File: src/rtl/link_controller_if.sv
// link_controller_if: transceiver bus between the link controller and the transceiver
// Signals:
//   tx_enable  - controller requests transmission of data_in
//   data_in    - frame presented to the transceiver
//   irq_tx     - transceiver level interrupt, frame sent
//   irq_rx     - transceiver level interrupt, frame received on data_out
//   data_out   - frame received by the transceiver
// Modports: master (controller side), slave (transceiver side)
interface link_controller_if #(
   parameter int FRAME_SIZE = 16
) ();
   logic                  tx_enable;
   logic [FRAME_SIZE-1:0] data_in;
   logic                  irq_tx;
   logic                  irq_rx;
   logic [FRAME_SIZE-1:0] data_out;
   modport master (output tx_enable, data_in, input irq_tx, irq_rx, data_out);
   modport slave (input tx_enable, data_in, output irq_tx, irq_rx, data_out);
endinterface

File: src/rtl/link_controller.sv
// link_controller: two-requester round-robin frame sender with ack matching, timeout retry and receive path
// Ports:
//   clock              - sole clock, rising edge
//   reset              - asynchronous active-low reset
//   req_0/req_1        - requester transmit requests
//   data_0/data_1      - requester frames
//   done_0/done_1      - one-cycle pulse, frame acknowledged
//   fail_0/fail_1      - one-cycle pulse, retries exhausted
//   busy               - controller outside IDLE
//   xcvr               - transceiver bus (master side)
//   rx_valid/rx_data   - pulse and held value of the last non-ack received frame
module link_controller #(
   parameter int         FRAME_SIZE = 16,
   parameter int         TIMEOUT    = 255,
   parameter int         MAX_RETRY  = 3,
   parameter logic [7:0] ACK_TAG    = 8'hAC
) (
   input  logic                  clock,
   input  logic                  reset,
   input  logic                  req_0,
   input  logic                  req_1,
   input  logic [FRAME_SIZE-1:0] data_0,
   input  logic [FRAME_SIZE-1:0] data_1,
   output logic                  done_0,
   output logic                  done_1,
   output logic                  fail_0,
   output logic                  fail_1,
   output logic                  busy,
   link_controller_if.master     xcvr,
   output logic                  rx_valid,
   output logic [FRAME_SIZE-1:0] rx_data
);
   localparam logic [7:0] TO = 8'(TIMEOUT);
   localparam logic [7:0] MR = 8'(MAX_RETRY);
   typedef enum logic [2:0] {IDLE, SEND, WAIT_ACK, DONE, FAIL} state_t;
   state_t     state;
   logic       last;
   logic       gnt;
   logic       irq_rx_q;
   logic [7:0] timer;
   logic [7:0] retry;
   logic       rx_edge;
   logic       is_ack;
   logic       ack_match;
   logic       pick;
   assign rx_edge   = xcvr.irq_rx & ~irq_rx_q;
   assign is_ack    = xcvr.data_out[15:8] == ACK_TAG;
   assign ack_match = rx_edge & is_ack & (xcvr.data_out[7:0] == xcvr.data_in[7:0]);
   // on a tie the requester not granted last wins; otherwise whoever is asking
   assign pick      = (req_0 & req_1) ? ~last : req_1;
   assign busy      = state != IDLE;
   always_ff @(posedge clock or negedge reset)
      if (!reset) begin
         state          <= IDLE;
         last           <= 1'b1;
         gnt            <= 1'b0;
         irq_rx_q       <= 1'b0;
         timer          <= '0;
         retry          <= '0;
         xcvr.tx_enable <= 1'b0;
         xcvr.data_in   <= '0;
         done_0         <= 1'b0;
         done_1         <= 1'b0;
         fail_0         <= 1'b0;
         fail_1         <= 1'b0;
         rx_valid       <= 1'b0;
         rx_data        <= '0;
      end else begin
         irq_rx_q <= xcvr.irq_rx;
         // ack-tagged frames never reach the receive port, matched or not
         rx_valid <= rx_edge & ~is_ack;
         if (rx_edge & ~is_ack) rx_data <= xcvr.data_out;
         done_0 <= 1'b0;
         done_1 <= 1'b0;
         fail_0 <= 1'b0;
         fail_1 <= 1'b0;
         case (state)
            IDLE: if (req_0 | req_1) begin
               state          <= SEND;
               gnt            <= pick;
               last           <= pick;
               xcvr.data_in   <= pick ? data_1 : data_0;
               retry          <= '0;
               xcvr.tx_enable <= 1'b1;
            end
            SEND: if (xcvr.irq_tx) begin
               state          <= WAIT_ACK;
               xcvr.tx_enable <= 1'b0;
               timer          <= '0;
            end
            // ack is checked before the timeout so a match on the last cycle completes
            WAIT_ACK: if (ack_match) begin
               state  <= DONE;
               done_0 <= ~gnt;
               done_1 <= gnt;
            end else if (timer == TO) begin
               if (retry < MR) begin
                  retry          <= retry + 8'd1;
                  state          <= SEND;
                  xcvr.tx_enable <= 1'b1;
               end else begin
                  state  <= FAIL;
                  fail_0 <= ~gnt;
                  fail_1 <= gnt;
               end
            end else if (timer != 8'hFF) timer <= timer + 8'd1;
            default: state <= IDLE;
         endcase
      end
endmodule

File: src/flat_wrapper.sv
// flat-port wrapper written by rule: the top's interface ports become plain ports
module link_controller_flat 
#(
   parameter int         FRAME_SIZE = 16,
   parameter int         TIMEOUT    = 255,
   parameter int         MAX_RETRY  = 3,
   parameter logic [7:0] ACK_TAG    = 8'hAC
)
  (clock, reset, req_0, req_1, data_0, data_1, done_0, done_1, fail_0, fail_1, busy, rx_valid, rx_data, xcvr_tx_enable, xcvr_data_in, xcvr_irq_tx, xcvr_irq_rx, xcvr_data_out);
  link_controller_if #(.FRAME_SIZE(FRAME_SIZE)) xcvr_i ();
  input  logic clock;
  input  logic reset;
  input  logic req_0;
  input  logic req_1;
  input  logic [FRAME_SIZE-1:0] data_0;
  input  logic [FRAME_SIZE-1:0] data_1;
  output logic done_0;
  output logic done_1;
  output logic fail_0;
  output logic fail_1;
  output logic busy;
  output logic rx_valid;
  output logic [FRAME_SIZE-1:0] rx_data;
  output wire logic [$bits(xcvr_i.tx_enable)-1:0] xcvr_tx_enable;
  output wire logic [$bits(xcvr_i.data_in)-1:0] xcvr_data_in;
  input wire logic [$bits(xcvr_i.irq_tx)-1:0] xcvr_irq_tx;
  input wire logic [$bits(xcvr_i.irq_rx)-1:0] xcvr_irq_rx;
  input wire logic [$bits(xcvr_i.data_out)-1:0] xcvr_data_out;
  assign xcvr_tx_enable = xcvr_i.tx_enable;
  assign xcvr_data_in = xcvr_i.data_in;
  assign xcvr_i.irq_tx = xcvr_irq_tx;
  assign xcvr_i.irq_rx = xcvr_irq_rx;
  assign xcvr_i.data_out = xcvr_data_out;
  link_controller #(.FRAME_SIZE(FRAME_SIZE), .TIMEOUT(TIMEOUT), .MAX_RETRY(MAX_RETRY), .ACK_TAG(ACK_TAG)) u_core (.clock(clock), .reset(reset), .req_0(req_0), .req_1(req_1), .data_0(data_0), .data_1(data_1), .done_0(done_0), .done_1(done_1), .fail_0(fail_0), .fail_1(fail_1), .busy(busy), .xcvr(xcvr_i), .rx_valid(rx_valid), .rx_data(rx_data));
endmodule
File: config.mk
export PLATFORM = asap7
export DESIGN_NAME = link_controller_flat
export DESIGN_NICKNAME = d
export VERILOG_FILES = /design/src/rtl/link_controller_if.sv /design/src/rtl/link_controller.sv /design/src/flat_wrapper.sv
export SDC_FILE = /design/constraint.sdc
export NUM_CORES = 1
export LEC_CHECK = 0
export BUFFER_PORTS_ARGS = -buffer_cell BUFx2_ASAP7_75t_R
export CAP_MARGIN = 15
export CORE_UTILIZATION = 54
export CORNER = WC
export DETAILED_ROUTE_END_ITERATION = 6
export PLACE_DENSITY = 0.87
export SYNTH_ARGS = -nofsm -noshare
export SYNTH_HDL_FRONTEND = slang
export SYNTH_SLANG_ARGS = --single-unit
File: constraint.sdc
# times in ps, capacitances in fF
create_clock -name clock -period 690 [get_ports clock]
set_clock_uncertainty 20 [all_clocks]
set_input_delay 69 -clock clock [delete_from_list [all_inputs] [get_ports clock]]
set_output_delay 69 -clock clock [all_outputs]
set_load 5 [all_outputs]
Word-level counts from Yosys, hierarchy flattened
Index checks and enable logic that the tools add are counted. W data, S select, Z words.

Register bits: 60. Logic and storage cells: 87. Input bits: 54.

Add/subtract/negate cells: 2. Reductions and logical operators: 10. Bitwise logic cells: 10. Muxes and demuxes: 36. Magnitude comparators: 1. Equal/unequal tests: 14.

Operators by type and width (count): $mux W8 (8); $pmux W8 S2 (2); $mux W1 (18); $add A8 B1 Y8 const B (2); $eq A8 B8 Y1 const B (2); $mux W16 (1); $mux W3 (5); $reduce_and A5 Y1 (2); $pmux W3 S3 (1); $eq A8 B8 Y1 (1); $lt A8 B2 Y1 const B (1); $ne A2 B1 Y1 const B (4); $ne A8 B8 Y1 const B (1); $ne A2 B2 Y1 const B (3); $reduce_and A6 Y1 (1); $reduce_bool A3 Y1 (2); $and A1 B1 Y1 (5); $not A1 Y1 (4); $reduce_bool A2 Y1 (2); $eq A3 B1 Y1 const B (1); $eq A3 B2 Y1 const B (1); $logic_not A3 Y1 (1); $ne A3 B1 Y1 const B (1); $pmux W1 S3 (1); 3 further kinds (3).

Logic depth before layout (Yosys ltp)
Gate-level depths: netlist of the first run.

Word-level depth: 6. Depth in mapped cells: 8.

Worst setup path before layout of the first run
Ideal clock, no wire load.

Path kind: reg2reg. From: register, netlist name u_core.xcvr.data_in[2]. To: register u_core.retry[1]. Slack: 188.1 ps. Setup time: 35.4 ps. Cell stages (with the launch flop): 9. Arrival time: 446.6 ps. Buffers on the path: 2. Required time: 634.6 ps. Clock period less this slack: 501.9 ps. Path through: DFFASRHQNx1 > XNOR2x1 > OR4x1 > OR5x1 > BUFx6f > OR2x2 > BUFx6f > NAND2x2 > AO221x2.

Cells in the longest elaborated chain, start to end: 4.

RTL lines: $eq A8 B8 Y1 (RTL line link_controller.sv:48) `assign ack_match = rx_edge & is_ack & (xcvr.data_out[7:0] == xcvr.data_in[7:0]);`; $and A1 B1 Y1 (RTL line link_controller.sv:48); $ne A2 B2 Y1 (no source line); $reduce_and A5 Y1 (no source line); to (signal assigned) (RTL line link_controller.sv:98) `retry <= retry + 8'd1;`; to (decl) (RTL line link_controller.sv:41) `logic [7:0] retry;`.

No other way between the ends. A chain may end at the register's enable or synchronous reset.

Worst setup path in the final report of the first run
From: register, netlist name u_core.xcvr.data_in[4]. To: register u_core.retry[1].

Cells in the longest elaborated chain, start to end: 4.

RTL lines (RTL line): $eq A8 B8 Y1 (link_controller.sv:48); $and A1 B1 Y1 (link_controller.sv:48); $ne A2 B2 Y1 (no source line); $reduce_and A5 Y1 (no source line).

No other way between the ends.

==> results of run 1 <==
final cells by class:
type | instances | share of cell area [%]
Tie cell | 60 | 4.471
Inverter | 72 | 5.365
Clock buffer | 14 | 2.707
Sequential cell | 60 | 38.75
Timing Repair Buffer | 115 | 14.31
Multi-Input combinational cell | 176 | 31.12
Tap cell | 66 | 3.279
logic make-up after synthesis:
logic type | share of synthesized area (%)
AO/OA/AOI/OAI | 18.26
AND/OR/NAND/NOR | 18.97
other | 0.09646
buffers and inverters | 9.453
flip-flops | 50.16
XOR/XNOR | 3.055
layer usage:
metal  vias to the layer above  track usage [%]  routed length, um
M1                        1304                -                  -
M2                        1763            19.26                307
M3                         233            17.41                420
M4                          53            3.377                101
M5                           0            4.349                 52
M6                           0                0                  0
M7                           -                0                  0
power breakdown:
group / switching [mW] / internal, mW
Combinational: 0.0897 / 0.0627
Clock: 0.0257 / 0.0310
Sequential: 0.0186 / 0.0935
cell usage in the layout, fill, tap and decap left out, types with 8 or more instances in the layout:
cell type / synthesis / final
AND2x2: 18 / 18
AND3x1: 8 / 8
AND4x1: 8 / 8
AO21x1: 32 / 32
AOI21x1: 19 / 19
BUFx2: 10 / 123
DFFASRHQNx1: 60 / 60
INVx1: 72 / 72
NAND2x1: 20 / 20
NOR2x1: 9 / 9
OA211x2: 18 / 18
TIEHIx1: 1 / 60
registers in the layout (all words and copies together) (netlist names):
name	cells
u_core.done_0	1
u_core.done_1	1
u_core.fail_0	1
u_core.fail_1	1
u_core.gnt	1
u_core.irq_rx_q	1
u_core.last	1
u_core.retry	8
u_core.rx_data	16
u_core.rx_valid	1
u_core.state	3
u_core.timer	8
u_core.xcvr.data_in	16
u_core.xcvr.tx_enable	1
worst paths after layout:
check                                                   start                                  end  slack (ps)  cells after the start
setup reg to reg           u_core.xcvr.data_in[4]$_DFFE_PN0P_          u_core.retry[1]$_DFFE_PN0P_         170                      6
min in group asynchronous                               reset  u_core.xcvr.data_in[14]$_DFFE_PN0P_          19                      3
hold / removal                                     data_0[10]  u_core.xcvr.data_in[10]$_DFFE_PN0P_          10                      4
setup / recovery           u_core.xcvr.data_in[4]$_DFFE_PN0P_          u_core.retry[1]$_DFFE_PN0P_         170                      6
hold reg to reg             u_core.xcvr.tx_enable$_DFFE_PN0P_    u_core.xcvr.tx_enable$_DFFE_PN0P_          62                      1
max in group asynchronous                               reset   u_core.xcvr.data_in[7]$_DFFE_PN0P_         450                      4
per-stage QoR:
stage	area, um2	hold slack [ps]	instances	power (mW)
CTS	58.55	4.515	561	0.3221
global placement	55.58	63.67	528	0.2626
detailed placement	55.58	63.66	528	0.2652
finish	58.70	9.826	563	0.3218
floorplan	47.92	6.158	381	0.2339
global route	58.70	1.695	563	0.3330
worst register-to-register path, delay by kind of cell, from the launching register on:
family / cells / stage delay, ps
AOI/OAI and AO/OA: 1 / 48
xor gates and xnor gates: 1 / 43
DFF: 1 / 121
and+or+nand+nor: 4 / 263
==> results.ini, run 1 <==
[run_status]
status=finished clean

[route]
drt-total-wl_um=881
drc=0
drt_pass1_iterations=4
vias=3353
final_antenna_net_count=0
avgRoutedWirePerCell_um=1.565
drtIter0Drc=55
vias_per_cell=5.956

[final_layout]
seq_area_um2=22.74
fin_nets=548
n_antenna_cell=0
multi_input_area_um2=18.27
drive_gt1_share_pct=36.82
fillCellCount=399
area_growth_pct=29.45
fin_util_pct=72.19

[place]
portBuffers=92
dpl_worst_slack_ps=175.1
place_congestion=0.5630
hpwlAfterDp_um=673.9

[clocking]
cts.hold.buffers_added=19
cts.path.max_buffers=2
cts_made_buffers=9
clk_latency_ps=90
cts-root-buf=BUFx2
cts_tree=built
post-cts-setup-buffer-count=0
path_clk_slew_ps=42
htree_levels=3
cts.sinks=60
cts_resized=0

[sta]
setup_viol=0
fin_ws_ps=169.6
hold_violations=0
finalCriticalPeriod_ps=520.4
period_share_pct=75.43
fmax_mhz=1921
worstMarginPinSlew_ps=278.2
slew_headroom_pct=13.07
slew_violations=0
setup_tns_ps=0
rsz0062_at_grt=no

[synth]
synth.area.top_cells=DFFASRHQNx1, INVx1, AO21x1, AOI21x1, OA211x2
yosys-top-cells-count=INVx1, DFFASRHQNx1, AO21x1
netlist.area_leader.share_pct=50.16
netlist_area_um2=45.34
ys_seq_elements=60
synth_top_area_cell=DFFASRHQNx1
ys_types=30
yosysMostFrequentCell=INVx1
ys_seq_area_share_pct=50.16
syn_inst=322
yosys_warnings=1
async_reset_ff_share_pct=100.0
synth_flop_cell=DFFASRHQNx1
avgSynthCellArea_um2=0.1408

[power_and_ir_drop]
ir_drop_uv=1690
power_density_nw_per_um2=5482
p_leak_nw=533.0

[setup_path]
crit_family=simple AND/OR/NAND/NOR gates
end_kind=flip-flop
cp_slowest_cell=DFFASRHQNx1
path_max_fanout=7
cp.arrival_ps=564
crit_buf_inv=0
path_cells=XNOR2x1 -> OR4x1 -> OR5x1 -> OR2x2 -> NAND2x2 -> AO221x2
critPathKind=reg2reg
critical_path.startpoint_type=flip-flop
required_ps=734
slowest_delay_ps=121

[grt]
grt_pass1_wl_um=1444
grtUsageTotal_pct=8.991
grt_remaining_overflow=0
grt_max_degree=37
grt_pass1_vias=3162

[die]
die_x_um=11.16
dieArea_um2=124.6
rows=33
die_h_um=11.16
core_area_um2=81.31
start_util_pct=55.76
ios=93

[flow_run]
maxCapViolCount=0

[min_path]
hp-class=in2reg

Power figures use the tool's default switching activity.
==> run 2, diff against run 1 <==
Clock period 690 ps to 500 ps, I/O delays scaled along.
==> run 2 against run 1 <==
Compared with the run above:
- die area unchanged
- sequential power is 35% higher
- critical endpoint is now u_core.timer[4]$_DFFE_PN0P_
- utilization rose by 5.8 points
==> results.ini, run 2 (synthesis gave the netlist of run 1 again) <==
[setup_path]
end_kind=flip-flop
crit_family=simple AND/OR/NAND/NOR gates
path_max_fanout=4
reg2reg_depth=7
slowest_delay_ps=110
path_depth=7
required_ps=545
cp_slowest_cell=DFFASRHQNx1
critical_path.startpoint_type=flip-flop
cp-endpoint=u_core.timer[4]$_DFFE_PN0P_
timing.rr.end=u_core.timer[4]$_DFFE_PN0P_
r2r_start=u_core.xcvr.data_in[4]$_DFFE_PN0P_
path_cells=XNOR2x1 -> OR4x1 -> OR5x1 -> BUFx3 -> AOI21x1 -> AO21x1 -> AO22x1
cp.arrival_ps=541
crit_buf_inv=1
reg2reg_slack_ps=5
critPathKind=reg2reg
cp-startpoint=u_core.xcvr.data_in[4]$_DFFE_PN0P_

[die]
start_util_pct=55.76
die_h_um=11.16
dieArea_um2=124.6
core_area_um2=81.31
die_x_um=11.16
rows=33
ios=93

[power_and_ir_drop]
p_leak_nw=606.4
p_total_mw=0.4662
power_density_nw_per_um2=7351
ir_drop_uv=2952

[sta]
finalCriticalPeriod_ps=495.2
period_share_pct=99.04
whs_ps=7.279
worstMarginPinSlew_ps=279.0
slew_headroom_pct=12.82
slew_violations=0
setup_viol=0
fmax_mhz=2019
rsz0062_at_grt=yes
hold_violations=0

[route]
drt-total-wl_um=1031
drt_pass1_iterations=4
vias_per_cell=6.068
drc=0
final_antenna_net_count=0
vias=3823
drtIter0Drc=47
avgRoutedWirePerCell_um=1.637

[run_status]
status=finished clean

[grt]
grt_max_degree=51
grtUsageTotal_pct=10.46
grt_remaining_overflow=0
grt_pass1_wl_um=1659
grt_pass1_vias=3629

[clocking]
htree_levels=3
path_clk_slew_ps=56
cts_made_buffers=9
cts.path.max_buffers=2
cts.sinks=60
cts-root-buf=BUFx2
clk_latency_ps=95
cts_tree=built

[min_path]
hp-class=in2reg

[flow_run]
maxCapViolCount=0

[final_layout]
final_common_cell=BUFx2
largestRegisters=u_core.rx_data: 16 flops, u_core.xcvr.data_in: 16 flops
fin_nets=613
n_antenna_cell=0
final_cell_mix=BUFx2, INVx1, DFFASRHQNx1, TIEHIx1, AO21x1
drive_gt1_share_pct=44.33
area_growth_pct=39.87
fin_util_pct=78.00

[place]
portBuffers=92
place_congestion=0.5586
hpwlAfterDp_um=693.5

-- run 2: worst register-to-register path, stage by stage, from the launching register on --
cell         delay, ps
DFFASRHQNx1        110
XNOR2x1             40
OR4x1               60
OR5x1               94
BUFx3               45
AOI21x1             29
AO21x1              33
AO22x1              36
-- run 2: worst min-delay path by stage --
stage / depth (start not counted) / slack, ps / startpoint / to
floorplan: 0 / -13 / reset / u_core.last$_DFFE_PN1P_
global placement: 1 / 48 / xcvr_irq_rx / u_core.irq_rx_q$_DFF_PN0_
detailed placement: 1 / 48 / xcvr_irq_rx / u_core.irq_rx_q$_DFF_PN0_
CTS: 4 / 4 / xcvr_data_out[8] / u_core.rx_data[8]$_DFFE_PN0P_
global route: 4 / 1 / xcvr_data_out[9] / u_core.rx_data[9]$_DFFE_PN0P_
finish: 4 / 7 / xcvr_data_out[13] / u_core.rx_data[13]$_DFFE_PN0P_
-- run 2: power by group --
group	switching [mW]	total, mW	internal (mW)
Combinational	0.136	0.242	0.106
Clock	0.0425	0.0734	0.0309
Sequential	0.0215	0.151	0.129
-- run 2: timing repair --
item	CTS	global route
endpoints found under the hold margin	83	1
setup endpoints to repair	0	3
hold buffers	71	1
setup buffers	0	3
-- run 2: cell type report --
cell class,instances,area [um2]
Inverter,72,3.149
Fill cell,311,17.89
Clock buffer,11,1.064
Sequential cell,60,22.74
Multi-Input combinational cell,176,18.27
Tie cell,60,2.624
Timing Repair Buffer,180,13.25
Clock inverter,5,0.3937
Tap cell,66,1.925
-- run 2: routing by layer --
| layer | track usage (%) | vias to the layer above | wire [um] |
|---|---|---|---|
| M7 | 0 | - | 0 |
| M6 | 0 | 0 | 0 |
| M5 | 4.147 | 0 | 45 |
| M4 | 3.831 | 60 | 132 |
| M3 | 22.49 | 331 | 541 |
| M2 | 20.55 | 1999 | 312 |
| M1 | - | 1433 | - |
-- run 2: through the flow --
step	worst slack (ps)	instance area, um2	cells	setup TNS, ps
final	4.785	63.42	630	0
after global routing	-4.673	63.42	630	-8.821
after CTS	9.042	63.12	626	0
after detailed placement	17.67	56.38	539	0
after global placement	28.98	56.38	539	0
after floorplan	0.9307	47.92	381	0
==> run 3, diff against run 2 <==
Settings changed: CORE_ASPECT_RATIO set to 1.2.
==> run 3 against run 2 <==
Compared with the run above:
- the run now ends with setup timing unresolved
- first-iteration DRC count rose by 17%
- largest power group unchanged
- clock power up 8.2%
- combinational power hardly changed
==> results.ini, run 3 (synthesis gave the netlist of run 1 again) <==
[run_status]
status=finished with violations
violations=setup timing

[power_and_ir_drop]
ir_drop_uv=2337
p_leak_nw=608.9
power_density_nw_per_um2=7403

[flow_run]
maxCapViolCount=0

[clocking]
clk_latency_ps=96
cts-root-buf=BUFx2
cts_made_buffers=9
path_clk_slew_ps=51
htree_levels=3
cts_tree=built
cts.sinks=60
cts.path.max_buffers=2

[route]
final_antenna_net_count=0
drt_pass1_iterations=4
avgRoutedWirePerCell_um=1.685
drtIter0Drc=55
drc=0
drt-total-wl_um=1065
vias_per_cell=5.968
vias=3772

[setup_path]
cp.arrival_ps=556
timing.rr.end=u_core.timer[4]$_DFFE_PN0P_
critPathKind=reg2reg
end_kind=flip-flop
required_ps=548
path_cells=XNOR2x1 -> OR4x1 -> OR5x1 -> BUFx3 -> AOI21x1 -> AO21x1 -> AO22x1
path_max_fanout=6
slowest_delay_ps=117
cp_slowest_cell=DFFASRHQNx1
reg2reg_depth=7
reg2reg_slack_ps=-9
r2r_start=u_core.xcvr.data_in[7]$_DFFE_PN0P_
critical_path.startpoint_type=flip-flop

[grt]
grtUsageTotal_pct=10.73
grt_pass1_vias=3660
grt_remaining_overflow=0
grt_pass1_wl_um=1728
grt_max_degree=40

[sta]
slew_violations=0
setup_tns_ps=-18.35
finalCriticalPeriod_ps=508.6
worstMarginPinSlew_ps=271.2
period_share_pct=101.7
hold_violations=0
fin_ws_ps=-8.554
setup_viol=3
fmax_mhz=1966
slew_headroom_pct=15.26
rsz0062_at_grt=yes

[die]
die_x_um=10.37
rows=36
core_area_um2=80.83
dieArea_um2=124.8
die_h_um=12.04
ios=93
start_util_pct=56.10

[final_layout]
fillCellCount=325
fin_nets=609
area_growth_pct=40.10
n_antenna_cell=0
drive_gt1_share_pct=43.93
final_common_cell=BUFx2
multi_input_area_um2=18.36
largestRegisters=u_core.rx_data: 16 flops, u_core.xcvr.data_in: 16 flops
final_cell_mix=BUFx2, INVx1, DFFASRHQNx1, TIEHIx1, AO21x1
fin_util_pct=78.59
seq_area_um2=22.74

[place]
place_congestion=0.5435
hpwlAfterDp_um=698.9
portBuffers=92

[min_path]
hp-class=in2async

==> run 3: cell types whose count changed in the layout (fill, tap and decap cells not counted), sizes merged <==
cell	before	now
BUF	191	188
INV	77	76
==> run 3: how the worst max path moves through the flow <==
stage	start	to	slack, ps	cells after the start
finish	u_core.xcvr.data_in[7]$_DFFE_PN0P_	u_core.timer[4]$_DFFE_PN0P_	-9	7
global route	u_core.xcvr.data_in[7]$_DFFE_PN0P_	u_core.timer[4]$_DFFE_PN0P_	-11	7
CTS	u_core.xcvr.data_in[2]$_DFFE_PN0P_	u_core.retry[1]$_DFFE_PN0P_	1	6
detailed placement	u_core.xcvr.data_in[2]$_DFFE_PN0P_	u_core.retry[1]$_DFFE_PN0P_	11	6
global placement	u_core.xcvr.data_in[2]$_DFFE_PN0P_	u_core.retry[1]$_DFFE_PN0P_	16	6
floorplan	u_core.xcvr.data_in[2]$_DFFE_PN0P_	u_core.retry[1]$_DFFE_PN0P_	0.9	8
==> run 3: layer usage <==
layer | vias up | wire length [um] | track usage [%]
M2 | 1974 | 325 | 21.30
M4 | 54 | 109 | 3.491
M7 | - | 0 | 0
M5 | 0 | 48 | 3.679
M1 | 1431 | - | -
M3 | 313 | 581 | 23.69
M6 | 0 | 0 | 0
==> run 3: metrics by stage <==
| step | instance area, um2 | setup WS [ps] | hold WS, ps | std cells | power [mW] |
|---|---|---|---|---|---|
| 2_1_floorplan | 47.92 | 0.9307 | -12.84 | 381 | 0.3227 |
| 3_3_place_gp | 56.50 | 16.44 | 47.68 | 544 | 0.3693 |
| 3_5_place_dp | 56.50 | 11.04 | 48.77 | 544 | 0.3731 |
| 4_1_cts | 63.28 | 1.453 | 4.553 | 630 | 0.4654 |
| 5_1_grt | 63.53 | -10.87 | 2.627 | 632 | 0.4852 |
| 6_report | 63.53 | -8.554 | 8.874 | 632 | 0.4703 |
==> run 3: worst max-delay path: cells and delay by family, from the launching register on <==
| family | cells | cell delay (ps) |
|---|---|---|
| xor gates and xnor gates | 1 | 45 |
| and+or+nand+nor | 2 | 156 |
| DFF | 1 | 117 |
| buffers and inverters | 1 | 46 |
| AOI/OAI and AO/OA | 3 | 96 |
==> run 3: area by class of cell <==
cell class | count | share of cell area, %
flip-flops and latches | 60 | 35.80
clock buffers | 12 | 1.997
multi-input cells | 176 | 28.90
tie cells | 60 | 4.131
inverters | 72 | 4.958
clock inverters | 4 | 0.5279
repair buffers | 176 | 20.38
well taps | 72 | 3.305
==> run 3: timing repair <==
action                                  CTS  global route
hold buffers                             70             0
setup buffers                             0             2
endpoints found under the hold margin    73             0
endpoints found under the setup margin    0             9
==> run 3: power by group <==
part / internal (mW) / leakage [nW] / total, mW / switching [mW]
logic: 0.103 / 448 / 0.240 / 0.136
registers: 0.129 / 134 / 0.151 / 0.0222
clock network: 0.0369 / 26.5 / 0.0794 / 0.0425
total: 0.269 / 609 / 0.470 / 0.201
